==> src/rtl/host_io_port_pkg.sv <==
// Shared sizing defaults, input-FSM encoding and CPU register address constants.
package host_io_port_pkg;

  localparam int DEFAULT_DATA_SIZE  = 16;
  localparam int DEFAULT_FIFO_DEPTH = 4;

  // CPU move-instruction addresses that the ack/write strobes correspond to.
  localparam logic [8:0] IN_REG_SRC   = 9'b000100101;
  localparam logic [6:0] OUT_REG_DEST = 7'b0100110;

  typedef enum logic {
    IN_EMPTY = 1'b0,
    IN_HELD  = 1'b1
  } in_state_e;

endpackage

==> src/rtl/host_io_port_io_fifo.sv <==
// Synchronous first-word-fall-through FIFO; a push into a full FIFO is accepted
// only when a pop happens in the same cycle.
module io_fifo
  import host_io_port_pkg::*;
#(
  parameter int Data_Size  = DEFAULT_DATA_SIZE,
  parameter int FIFO_Depth = DEFAULT_FIFO_DEPTH
) (
  input  logic                 clk,
  input  logic                 rst,
  input  logic                 push_i,
  input  logic [Data_Size-1:0] din_i,
  input  logic                 pop_i,
  output logic [Data_Size-1:0] dout_o,
  output logic                 full_o,
  output logic                 empty_o
);

  localparam int AW = $clog2(FIFO_Depth);

  logic [Data_Size-1:0] mem_q [FIFO_Depth];
  logic [AW-1:0]        wr_ptr_q, wr_ptr_d;
  logic [AW-1:0]        rd_ptr_q, rd_ptr_d;
  logic [AW:0]          count_q, count_d;
  logic                 do_push, do_pop;

  assign full_o  = (count_q == (AW+1)'(FIFO_Depth));
  assign empty_o = (count_q == '0);
  assign dout_o  = mem_q[rd_ptr_q];

  assign do_pop  = pop_i && !empty_o && !rst;
  assign do_push = push_i && (!full_o || do_pop) && !rst;

  // Pointer and occupancy next-state; pointers wrap naturally at power-of-two depth.
  always_comb begin
    wr_ptr_d = wr_ptr_q;
    rd_ptr_d = rd_ptr_q;
    count_d  = count_q;
    if (do_push) wr_ptr_d = wr_ptr_q + 1'b1;
    if (do_pop)  rd_ptr_d = rd_ptr_q + 1'b1;
    case ({do_push, do_pop})
      2'b10:   count_d = count_q + 1'b1;
      2'b01:   count_d = count_q - 1'b1;
      default: count_d = count_q;
    endcase
  end

  // Control state register.
  always_ff @(posedge clk) begin
    if (rst) begin
      wr_ptr_q <= '0;
      rd_ptr_q <= '0;
      count_q  <= '0;
    end else begin
      wr_ptr_q <= wr_ptr_d;
      rd_ptr_q <= rd_ptr_d;
      count_q  <= count_d;
    end
  end

  // Storage array; contents need no reset since occupancy gates visibility.
  always_ff @(posedge clk) begin
    if (do_push) mem_q[wr_ptr_q] <= din_i;
  end

endmodule

==> src/rtl/host_io_port.sv <==
// Host <-> CPU I/O port: input FIFO feeding a held CPU In_Reg with a one-cycle
// stall pulse per load, and an output FIFO collecting CPU Out_Reg writes.
module host_io_port
  import host_io_port_pkg::*;
#(
  parameter int Data_Size  = DEFAULT_DATA_SIZE,
  parameter int FIFO_Depth = DEFAULT_FIFO_DEPTH
) (
  input  logic                 clk,
  input  logic                 rst,
  input  logic [Data_Size-1:0] host_in_data,
  input  logic                 host_in_valid,
  output logic                 host_in_ready,
  output logic [Data_Size-1:0] host_out_data,
  output logic                 host_out_valid,
  input  logic                 host_out_ready,
  output logic [Data_Size-1:0] cpu_in_reg,
  output logic                 cpu_override_stall,
  input  logic                 cpu_in_ack,
  input  logic [Data_Size-1:0] cpu_out_reg,
  input  logic                 cpu_out_wr,
  output logic                 cpu_in_valid,
  output logic                 out_overflow
);

  in_state_e            state_q, state_d;
  logic [Data_Size-1:0] in_reg_q, in_reg_d;
  logic                 stall_q, stall_d;
  logic                 ovf_q, ovf_d;

  logic                 in_full, in_empty, in_push, in_pop;
  logic [Data_Size-1:0] in_head;
  logic                 out_full, out_empty, out_pop;

  assign host_in_ready  = !rst && !in_full;
  assign in_push        = host_in_valid && host_in_ready;
  assign host_out_valid = !rst && !out_empty;
  assign out_pop        = host_out_valid && host_out_ready;

  assign cpu_in_reg         = in_reg_q;
  assign cpu_override_stall = stall_q;
  assign cpu_in_valid       = (state_q == IN_HELD);
  assign out_overflow       = ovf_q;

  io_fifo #(.Data_Size(Data_Size), .FIFO_Depth(FIFO_Depth)) u_in_fifo (
    .clk     (clk),
    .rst     (rst),
    .push_i  (in_push),
    .din_i   (host_in_data),
    .pop_i   (in_pop),
    .dout_o  (in_head),
    .full_o  (in_full),
    .empty_o (in_empty)
  );

  io_fifo #(.Data_Size(Data_Size), .FIFO_Depth(FIFO_Depth)) u_out_fifo (
    .clk     (clk),
    .rst     (rst),
    .push_i  (cpu_out_wr),
    .din_i   (cpu_out_reg),
    .pop_i   (out_pop),
    .dout_o  (host_out_data),
    .full_o  (out_full),
    .empty_o (out_empty)
  );

  // Input FSM: load In_Reg when idle or when the CPU consumed the held word.
  always_comb begin
    state_d  = state_q;
    in_reg_d = in_reg_q;
    in_pop   = 1'b0;
    case (state_q)
      IN_EMPTY: begin
        if (!in_empty) begin
          in_pop  = 1'b1;
          state_d = IN_HELD;
        end
      end
      IN_HELD: begin
        if (cpu_in_ack) begin
          if (!in_empty) in_pop = 1'b1;
          else           state_d = IN_EMPTY;
        end
      end
      default: state_d = IN_EMPTY;
    endcase
    if (in_pop) in_reg_d = in_head;
    stall_d = in_pop;
    // A full output FIFO drops the word unless the host frees a slot this cycle.
    ovf_d = ovf_q | (cpu_out_wr && out_full && !out_pop);
  end

  // State, In_Reg, stall pulse and sticky overflow registers.
  always_ff @(posedge clk) begin
    if (rst) begin
      state_q  <= IN_EMPTY;
      in_reg_q <= '0;
      stall_q  <= 1'b0;
      ovf_q    <= 1'b0;
    end else begin
      state_q  <= state_d;
      in_reg_q <= in_reg_d;
      stall_q  <= stall_d;
      ovf_q    <= ovf_d;
    end
  end

endmodule

==> config.mk <==
export PLATFORM = asap7
export DESIGN_NAME = host_io_port
export DESIGN_NICKNAME = d
export VERILOG_FILES = /design/src/rtl/host_io_port_pkg.sv /design/src/rtl/host_io_port_io_fifo.sv /design/src/rtl/host_io_port.sv
export SDC_FILE = /design/constraint.sdc
export NUM_CORES = 1
export LEC_CHECK = 0
export BUFFER_PORTS_ARGS = -buffer_cell BUFx2_ASAP7_75t_R
export CAP_MARGIN = 25
export CORE_MARGIN = 0.5
export CORE_UTILIZATION = 35
export CORNER = WC
export DETAILED_ROUTE_END_ITERATION = 8
export PLACE_DENSITY = 0.66
export SYNTH_ARGS = -nofsm -noshare
export SYNTH_HDL_FRONTEND = slang
export SYNTH_SLANG_ARGS = --single-unit
==> constraint.sdc <==
# times in ps, capacitances in fF
create_clock -name clk -period 520 [get_ports clk]
set_input_delay 156 -clock clk [delete_from_list [all_inputs] [get_ports clk]]
set_output_delay 156 -clock clk [all_outputs]
set_load 1 [all_outputs]
==> key figures, run 1 <==
Status
  • Status: complete, but fails checks
  • Failing checks: setup timing

Synth
  • Post-synth top cells: 163 x DFFHQNx1, 143 x INVx1, 115 x AO21x1
  • Asr flop ratio synth: 0%
  • Area contributors post-synth: DFFHQNx1 43%, AO21x1 9.0%, INVx1 5.6%, OA211x2 5.5%, NAND2x1 5.3%
  • Post-Syn Area per Cell: 0.123 um^2
  • Sequential area share after synthesis: a little over two fifths
  • Post-synth top flop: DFFHQNx1
  • Net Count, Synth: between 900 and 1000
  • Post-synth top area share: between 40% and 50%
  • #FFs+latches synth: roughly 160
  • Mapped Area: between 100 and 150 um^2
  • Leading area contributor after synthesis: DFFHQNx1
  • Gate Count Post-Synth: slightly above 900
  • Ys Warns: 1
  • Count leader, synth: DFFHQNx1
  • Synth unique cells: 34

Timing
  • RSZ-0062 raised after global routing: yes
  • Fin crit period: 596 ps
  • Skew final: 11.1 ps
  • Fmax: roughly 1700 MHz
  • Fin. Hold Viols: 0
  • Worst-Margin Slew: a little under 200 ps
  • Slew HR: about two fifths
  • Final setup TNS: -1153 ps
  • Final slew viol count: 0
  • Fin crit share: 115%
  • Setup Viol. Count Final: 16
  • Final setup margin: -75.7 ps

Global route
  • GR Overflow Total: 0
  • Vias in the first global route: about 7200
  • Total global-route track usage: between 8 and 9%
  • Pin count of the biggest net entering global routing: about 40
  • First-pass GRT wire length: between 3000 and 4000 um

Finish
  • Layout cell share with drive strength beyond 1: just over 30%
  • Fill count: 1500
  • Synth-to-Final Area Change: 14.9%
  • Final net count: 1019
  • Final core utilization: 40.4%
  • # diodes: 0

Worst setup path
  • R2R cell count: 6
  • Worst-path maximum fanout: 7
  • Critical path class: flip-flop to output pin
  • Slowest-stage cell, CP: DFFHQNx3
  • WP data required: 364 ps
  • Setup crit end kind: output pin
  • CP peak stage delay: approximately 100 ps
  • Setup crit start kind: flip-flop
  • Critical R2R Capture: u_out_fifo.mem_q[1][9]$_DFFE_PP_
  • WP data arrival: 440 ps
  • R2R setup slack: approximately 75 ps
  • RR Startpoint: u_out_fifo.count_q[0]$_SDFFE_PP0P_
  • Most used cell along the critical path: BUFx12f
  • Worst-path cell chain: BUFx12f, BUFx12f, NAND2x2, OA211x2, AO21x1, BUFx3

Clock network
  • Clock Latency Late Sink: between 100 and 150 ps
  • CTS tree: done
  • CTS Buf Count: 17
  • Clock-pin transition on the worst setup and hold timing paths: about 31 ps
  • Root Buffer: BUFx4
  • Hold Buf Count CTS: 0
  • H-tree levels: 4
  • Clock tree buffer depth: 2
  • Clock sink total: 163

Hold path
  • Hold Startpoint: host_in_data[12]
  • Hold path depth: 2
  • Worst Hold Class: input port to flip-flop
  • Hold endpoint: u_in_fifo.mem_q[0][12]$_DFFE_PP_

Die
  • Number of cell rows: 66
  • Core ar.: between 300 and 400 um^2
  • I/O Pins: 75
  • DIE WIDTH: approximately 19 um
  • Die height: roughly 19 um
  • Die area: 356 um^2
  • Initial core utilization: around a third

Routing
  • Via count: approximately 8100
  • Initial DRT Pass Iterations: 4
  • DRT Wirelength: approximately 2400 um
  • Drc violations: 0
  • Initial drt markers: around 170
  • Average routed wire per standard cell: between 2 and 2.5 um
  • Via density: between 7 and 8
  • Antenna-violating nets left: 0

Job
  • Max-cap violations: 0

Placement
  • RePlAce Congestion: approximately 0.53
  • PortBufs: 74
  • Post-DP HPWL: ~1500 um

Power
  • Static Leakage: between 1500 and 2000 nW
  • Peak supply drop: 2.07 mV
  • Pwr per Cell Area: approximately 7000 nW/um^2
==> worst max path at each step <==
stage	start	endpoint	slack, ps	cells after the start
final	flip-flop	host_out_data[9]	-76	6
after global routing	flip-flop	host_out_data[9]	-86	6
after CTS	flip-flop	host_out_data[15]	-72	5
after detailed placement	rst	u_in_fifo.mem_q[1][9]$_DFFE_PP_	45	6
after global placement	rst	u_in_fifo.mem_q[1][9]$_DFFE_PP_	46	6
after floorplan	flip-flop	host_out_data[13]	73	5
==> per-stage QoR <==
stage / power [mW] / hold WS (ps) / setup slack, ps / instances / cell area (um^2)
2_1_floorplan: 0.589 / 94.6 / 73.2 / 911 / 112
3_3_place_gp: 0.620 / 96.4 / 46.5 / 1077 / 117
3_5_place_dp: 0.621 / 96.4 / 44.9 / 1077 / 117
4_1_cts: 0.901 / 64.8 / -72.3 / 1118 / 128
5_1_grt: 0.926 / 60.7 / -86.3 / 1126 / 128
6_report: 0.900 / 67.2 / -75.7 / 1126 / 128
==> power breakdown <==
part	switching [mW]	total (mW)	internal (mW)
clock	0.141	0.282	0.141
combinational	0.0848	0.194	0.108
sequential	0.0313	0.424	0.393
total	0.257	0.900	0.641
==> per-layer routing <==
layer | global-route usage (%) | up-vias | wire [um]
M2 | 19.7 | 4337 | 959
M1 | - | 3223 | -
M5 | 1.53 | 0 | 36
M7 | 0 | - | 0
M4 | 1.99 | 56 | 223
M6 | 0 | 0 | 0
M3 | 15.9 | 487 | 1140
==> layout by cell type, fill, tap and decap left out, drive strengths merged <==
cell,instances
OR4,35
AOI21,5
XOR2,1
OR2,3
AND5,1
OR3,28
AND4,51
BUF,141
AO211,1
NOR2,35
OA21,38
CKINVDC,11
INV,148
NAND2,70
OR5,1
DFFHQN,163
AND2,5
OA211,53
OAI21,3
AO21,133
XNOR2,5
AND3,63
==> logic make-up after synthesis <==
kind of cell / share of synthesized area, %
XOR/XNOR: 0.861
flip-flops: 42.5
AND/OR/NAND/NOR: 24.4
AO/OA/AOI/OAI: 20.7
buffers and inverters: 11.5
==> critical path: cells and delay by family, from the launching register on <==
family	cells	cell delay, ps
DFF	1	104
buffers and inverters	3	101
AOI/OAI and AO/OA	2	93
and+or+nand+nor	1	11
==> timing repair <==
item | in CTS | in global routing
pin swaps | 14 | 2
endpoints found under the setup margin | 18 | 18
setup buffers | 3 | 8
cloned | 6 | 0
resized for setup | 41 | 4
==> cell type report <==
type	count	area, um^2	share of cell area [%]
clock buffer	19	3.88	3.02
clock inverter	13	3.89	3.03
inverter	146	6.47	5.04
multi-input combinational	531	51.6	40.2
sequential	163	47.6	37.1
tap	132	3.85	3.00
timing repair buffer	122	11.1	8.63
Power figures use the tool's default switching activity.
==> inputs of run 2 (changes only) <==
Settings changed: ABC_AREA from default to 1.
==> run 2 against run 1 <==
Compared with the run above:
- the flow still finishes with violations (setup timing)
- count of clock-buffer cells in the layout grew 1
- clock power is 3% lower
- non-clock buffer count decreased by 5
- cell area is 5.6% lower
- fmax increased by 5.7%
- first-iteration DRC count is 45% lower
- sequential power is 23% higher
- global-route usage fell by 1.2 points
- flip-flop and latch count unchanged
- die area shrank 5.8%
- largest power group unchanged
==> key figures, run 2 <==
Status
  • Status: complete, but fails checks
  • Failing checks: setup timing

Synth
  • Gate Count Post-Synth: 783 (-14%)
  • #FFs+latches synth: 163 (unchanged)
  • Mapped Area: 105 um^2 (-6.1%)
  • Post-synth top area share: 45.3% (+2.8 points)
  • Post-Syn Area per Cell: 0.134 um^2 (+9.2%)
  • Leading area contributor after synthesis: DFFHQNx1
  • Asr flop ratio synth: 0% (unchanged)
  • Count leader, synth: AO21x1
  • Synth unique cells: 27 (-21%)
  • Sequential area share after synthesis: 45.3% (+2.8 points)
  • Post-synth top flop: DFFHQNx1
  • Post-synth top cells: 180 x AO21x1, 163 x DFFHQNx1, 142 x NAND2x1
  • Area contributors post-synth: DFFHQNx1 45%, AO21x1 15%, NAND2x1 12%, OAI21x1 11%, NOR2x1 4.0%
  • Ys Warns: 1 (unchanged)
  • Net Count, Synth: 821 (-13%)

Routing
  • Average routed wire per standard cell: 1.78 um (-15%)
  • Via count: 6581 (-19%)
  • Initial DRT Pass Iterations: 3 (-1)
  • Drc violations: 0 (unchanged)
  • DRT Wirelength: 1800 um (-24%)
  • Initial drt markers: 92 (-45%)
  • Via density: 6.52 (-9.5%)
  • Antenna-violating nets left: 0 (unchanged)

Power
  • Pwr per Cell Area: 9240 nW/um^2 (+32%)
  • Static Leakage: 1460 nW (-8.2%)
  • Peak supply drop: 2.78 mV (+34%)
  • Tot Pwr: 1.12 mW (+24%)

Die
  • Number of cell rows: 63 (-4.5%)
  • Core ar.: 293 um^2 (-7.7%)
  • Die area: 335 um^2 (-5.8%)
  • I/O Pins: 75 (unchanged)
  • Initial core utilization: 35.8% (+0.62 points)
  • Die height: 18.3 um (-2.9%)
  • DIE WIDTH: 18.3 um (-2.9%)

Job
  • Max-cap violations: 0 (unchanged)

Timing
  • Slew HR: 30.6% (-9.4 points)
  • Skew final: 9.45 ps (-1.61 ps)
  • Final setup margin: -43.6 ps (+32.2 ps)
  • WHS: 69.0 ps (+1.76 ps)
  • Setup Viol. Count Final: 16 (unchanged)
  • Worst-Margin Slew: 222 ps (+30.1 ps)
  • Final slew viol count: 0 (unchanged)
  • Fmax: 1770 MHz (+5.7%)
  • Fin crit period: 564 ps (-32.2 ps)
  • Fin. Hold Viols: 0 (unchanged)
  • RSZ-0062 raised after global routing: yes
  • Fin crit share: 108% (-6.2 points)

Worst setup path
  • R2R setup slack: 67 ps (-9 ps)
  • Critical R2R Capture: u_out_fifo.mem_q[2][10]$_DFFE_PP_
  • Worst-path maximum fanout: 32 (+25)
  • R2R cell count: 9 (+3)
  • Critical path class: flip-flop to output pin
  • WP data arrival: 408 ps (-32 ps)
  • Setup crit start kind: flip-flop
  • WP data required: 364 ps (about the same)
  • RR Startpoint: u_out_fifo.count_q[1]$_SDFFE_PP0P_
  • Setup crit end kind: output pin

Clock network
  • H-tree levels: 4 (unchanged)
  • Clock tree buffer depth: 2 (unchanged)
  • Clock Latency Late Sink: 128 ps (about the same)
  • Clock-pin transition on the worst setup and hold timing paths: 29 ps (-2 ps)
  • Root Buffer: BUFx4
  • Clock sink total: 163 (unchanged)
  • CTS Buf Count: 17 (unchanged)
  • CTS tree: done

Global route
  • First-pass GRT wire length: 2990 um (-20%)
  • Vias in the first global route: 6249 (-14%)
  • GR Overflow Total: 0 (unchanged)
  • Pin count of the biggest net entering global routing: 34 (-17%)
  • Total global-route track usage: 6.80% (-1.2 points)

Placement
  • PortBufs: 74 (unchanged)
  • RePlAce Congestion: 0.511 (-4.6%)
  • Dpl cells: 971 (-9.8%)
  • Placed instance area: 113 um^2 (-3.4%)
  • Post-DP HPWL: 1270 um (-14%)
  • Place WS: -19.4 ps (-64.3 ps)

Hold path
  • Worst Hold Class: input port to flip-flop
  • Hold endpoint: u_in_fifo.mem_q[3][4]$_DFFE_PP_
  • Hold Startpoint: host_in_data[4]
  • Hold path depth: 3 (+1)

Finish
  • Commonest non-fill, non-tap cell in the layout: AO21x1
  • Layout cell share with drive strength beyond 1: 20.4% (-10 points)
  • Final Cell Area: 121 um^2 (-5.6%)
  • Synth-to-Final Area Change: 15.5%
  • Final cell count without fillers: 1010 (-10%)
  • Most frequent cells in the layout: 180 x AO21x1, 163 x DFFHQNx1, 142 x NAND2x1
  • # diodes: 0 (unchanged)
  • Final net count: 909 (-11%)
[run 2: cell types whose count changed in the layout (fill, tap and decap cells not counted), sizes merged, moves of 35 or more]
cell / before / now
OAI21: 3 / 100
AND4: 51 / 0
AO21: 133 / 180
NAND2: 70 / 143
INV: 148 / 46
OA211: 53 / 0
OR4: 35 / 0
AND3: 63 / 8
[run 2: how the worst max path moves through the flow]
stage,from,to
floorplan,rst,u_out_fifo.mem_q[0][10]$_DFFE_PP_
global placement,rst,u_in_fifo.count_q[2]$_SDFFE_PP0P_
detailed placement,rst,u_in_fifo.count_q[2]$_SDFFE_PP0P_
CTS,flip-flop,host_out_data[15]
global route,flip-flop,host_out_data[15]
finish,flip-flop,host_out_data[5]
[run 2: layout make-up]
type	instances	area, um^2
Fill cell	1443	172
Multi-Input combinational cell	532	51.4
Sequential cell	163	47.5
Timing Repair Buffer	117	10.0
Clock buffer	20	4.32
Tap cell	126	3.67
Clock inverter	12	2.45
Inverter	40	1.85
[run 2: what timing repair did]
item | in CTS | in global routing
hold buffers | 0 | 0
resized for setup | 18 | 4
endpoints found under the setup margin | 17 | 18
pin swaps | 1 | 3
setup buffers | 5 | 3
[run 2: report_power, final]
part	leakage [nW]	internal [mW]	switching [mW]
Combinational	855	0.167	0.158
Clock	112	0.150	0.124
Sequential	498	0.461	0.0589
[run 2: worst max-delay path: stages (launching register included)]
cell and delay (ps):
DFFHQNx1 92, BUFx10 57, AO21x1 39, AO21x1 35, NAND2x1 22, BUFx2 31
[run 2: kinds of logic (layout without fill, tap and decap cells)]
logic type / after synthesis / after routing / synth area share, %
xor+xnor: 2 / 2 / 0.306
flops: 163 / 163 / 45.3
buf+inv: 88 / 189 / 5.77
compound gates: 311 / 311 / 29.6
simple gates: 219 / 219 / 19.0
[run 2: layer usage]
| metal | vias to the layer above | routed length [um] | global-route usage [%] | part of all wire, % |
|---|---|---|---|---|
| M1 | 2776 | - | - | - |
| M2 | 3541 | 748 | 15.3 | 42 |
| M3 | 213 | 892 | 13.8 | 50 |
| M4 | 51 | 117 | 2.36 | 6.5 |
| M5 | 0 | 37 | 1.68 | 2.1 |
| M6 | 0 | 0 | 0 | 0 |
| M7 | - | 0 | 0 | 0 |
[run 2: stage by stage]
stage	utilization, %	setup TNS [ps]
6_report	41.4	-614
5_1_grt	41.4	-905
4_1_cts	41.3	-667
3_5_place_dp	38.7	-44.3
3_3_place_gp	38.7	-41.4
2_1_floorplan	-	0
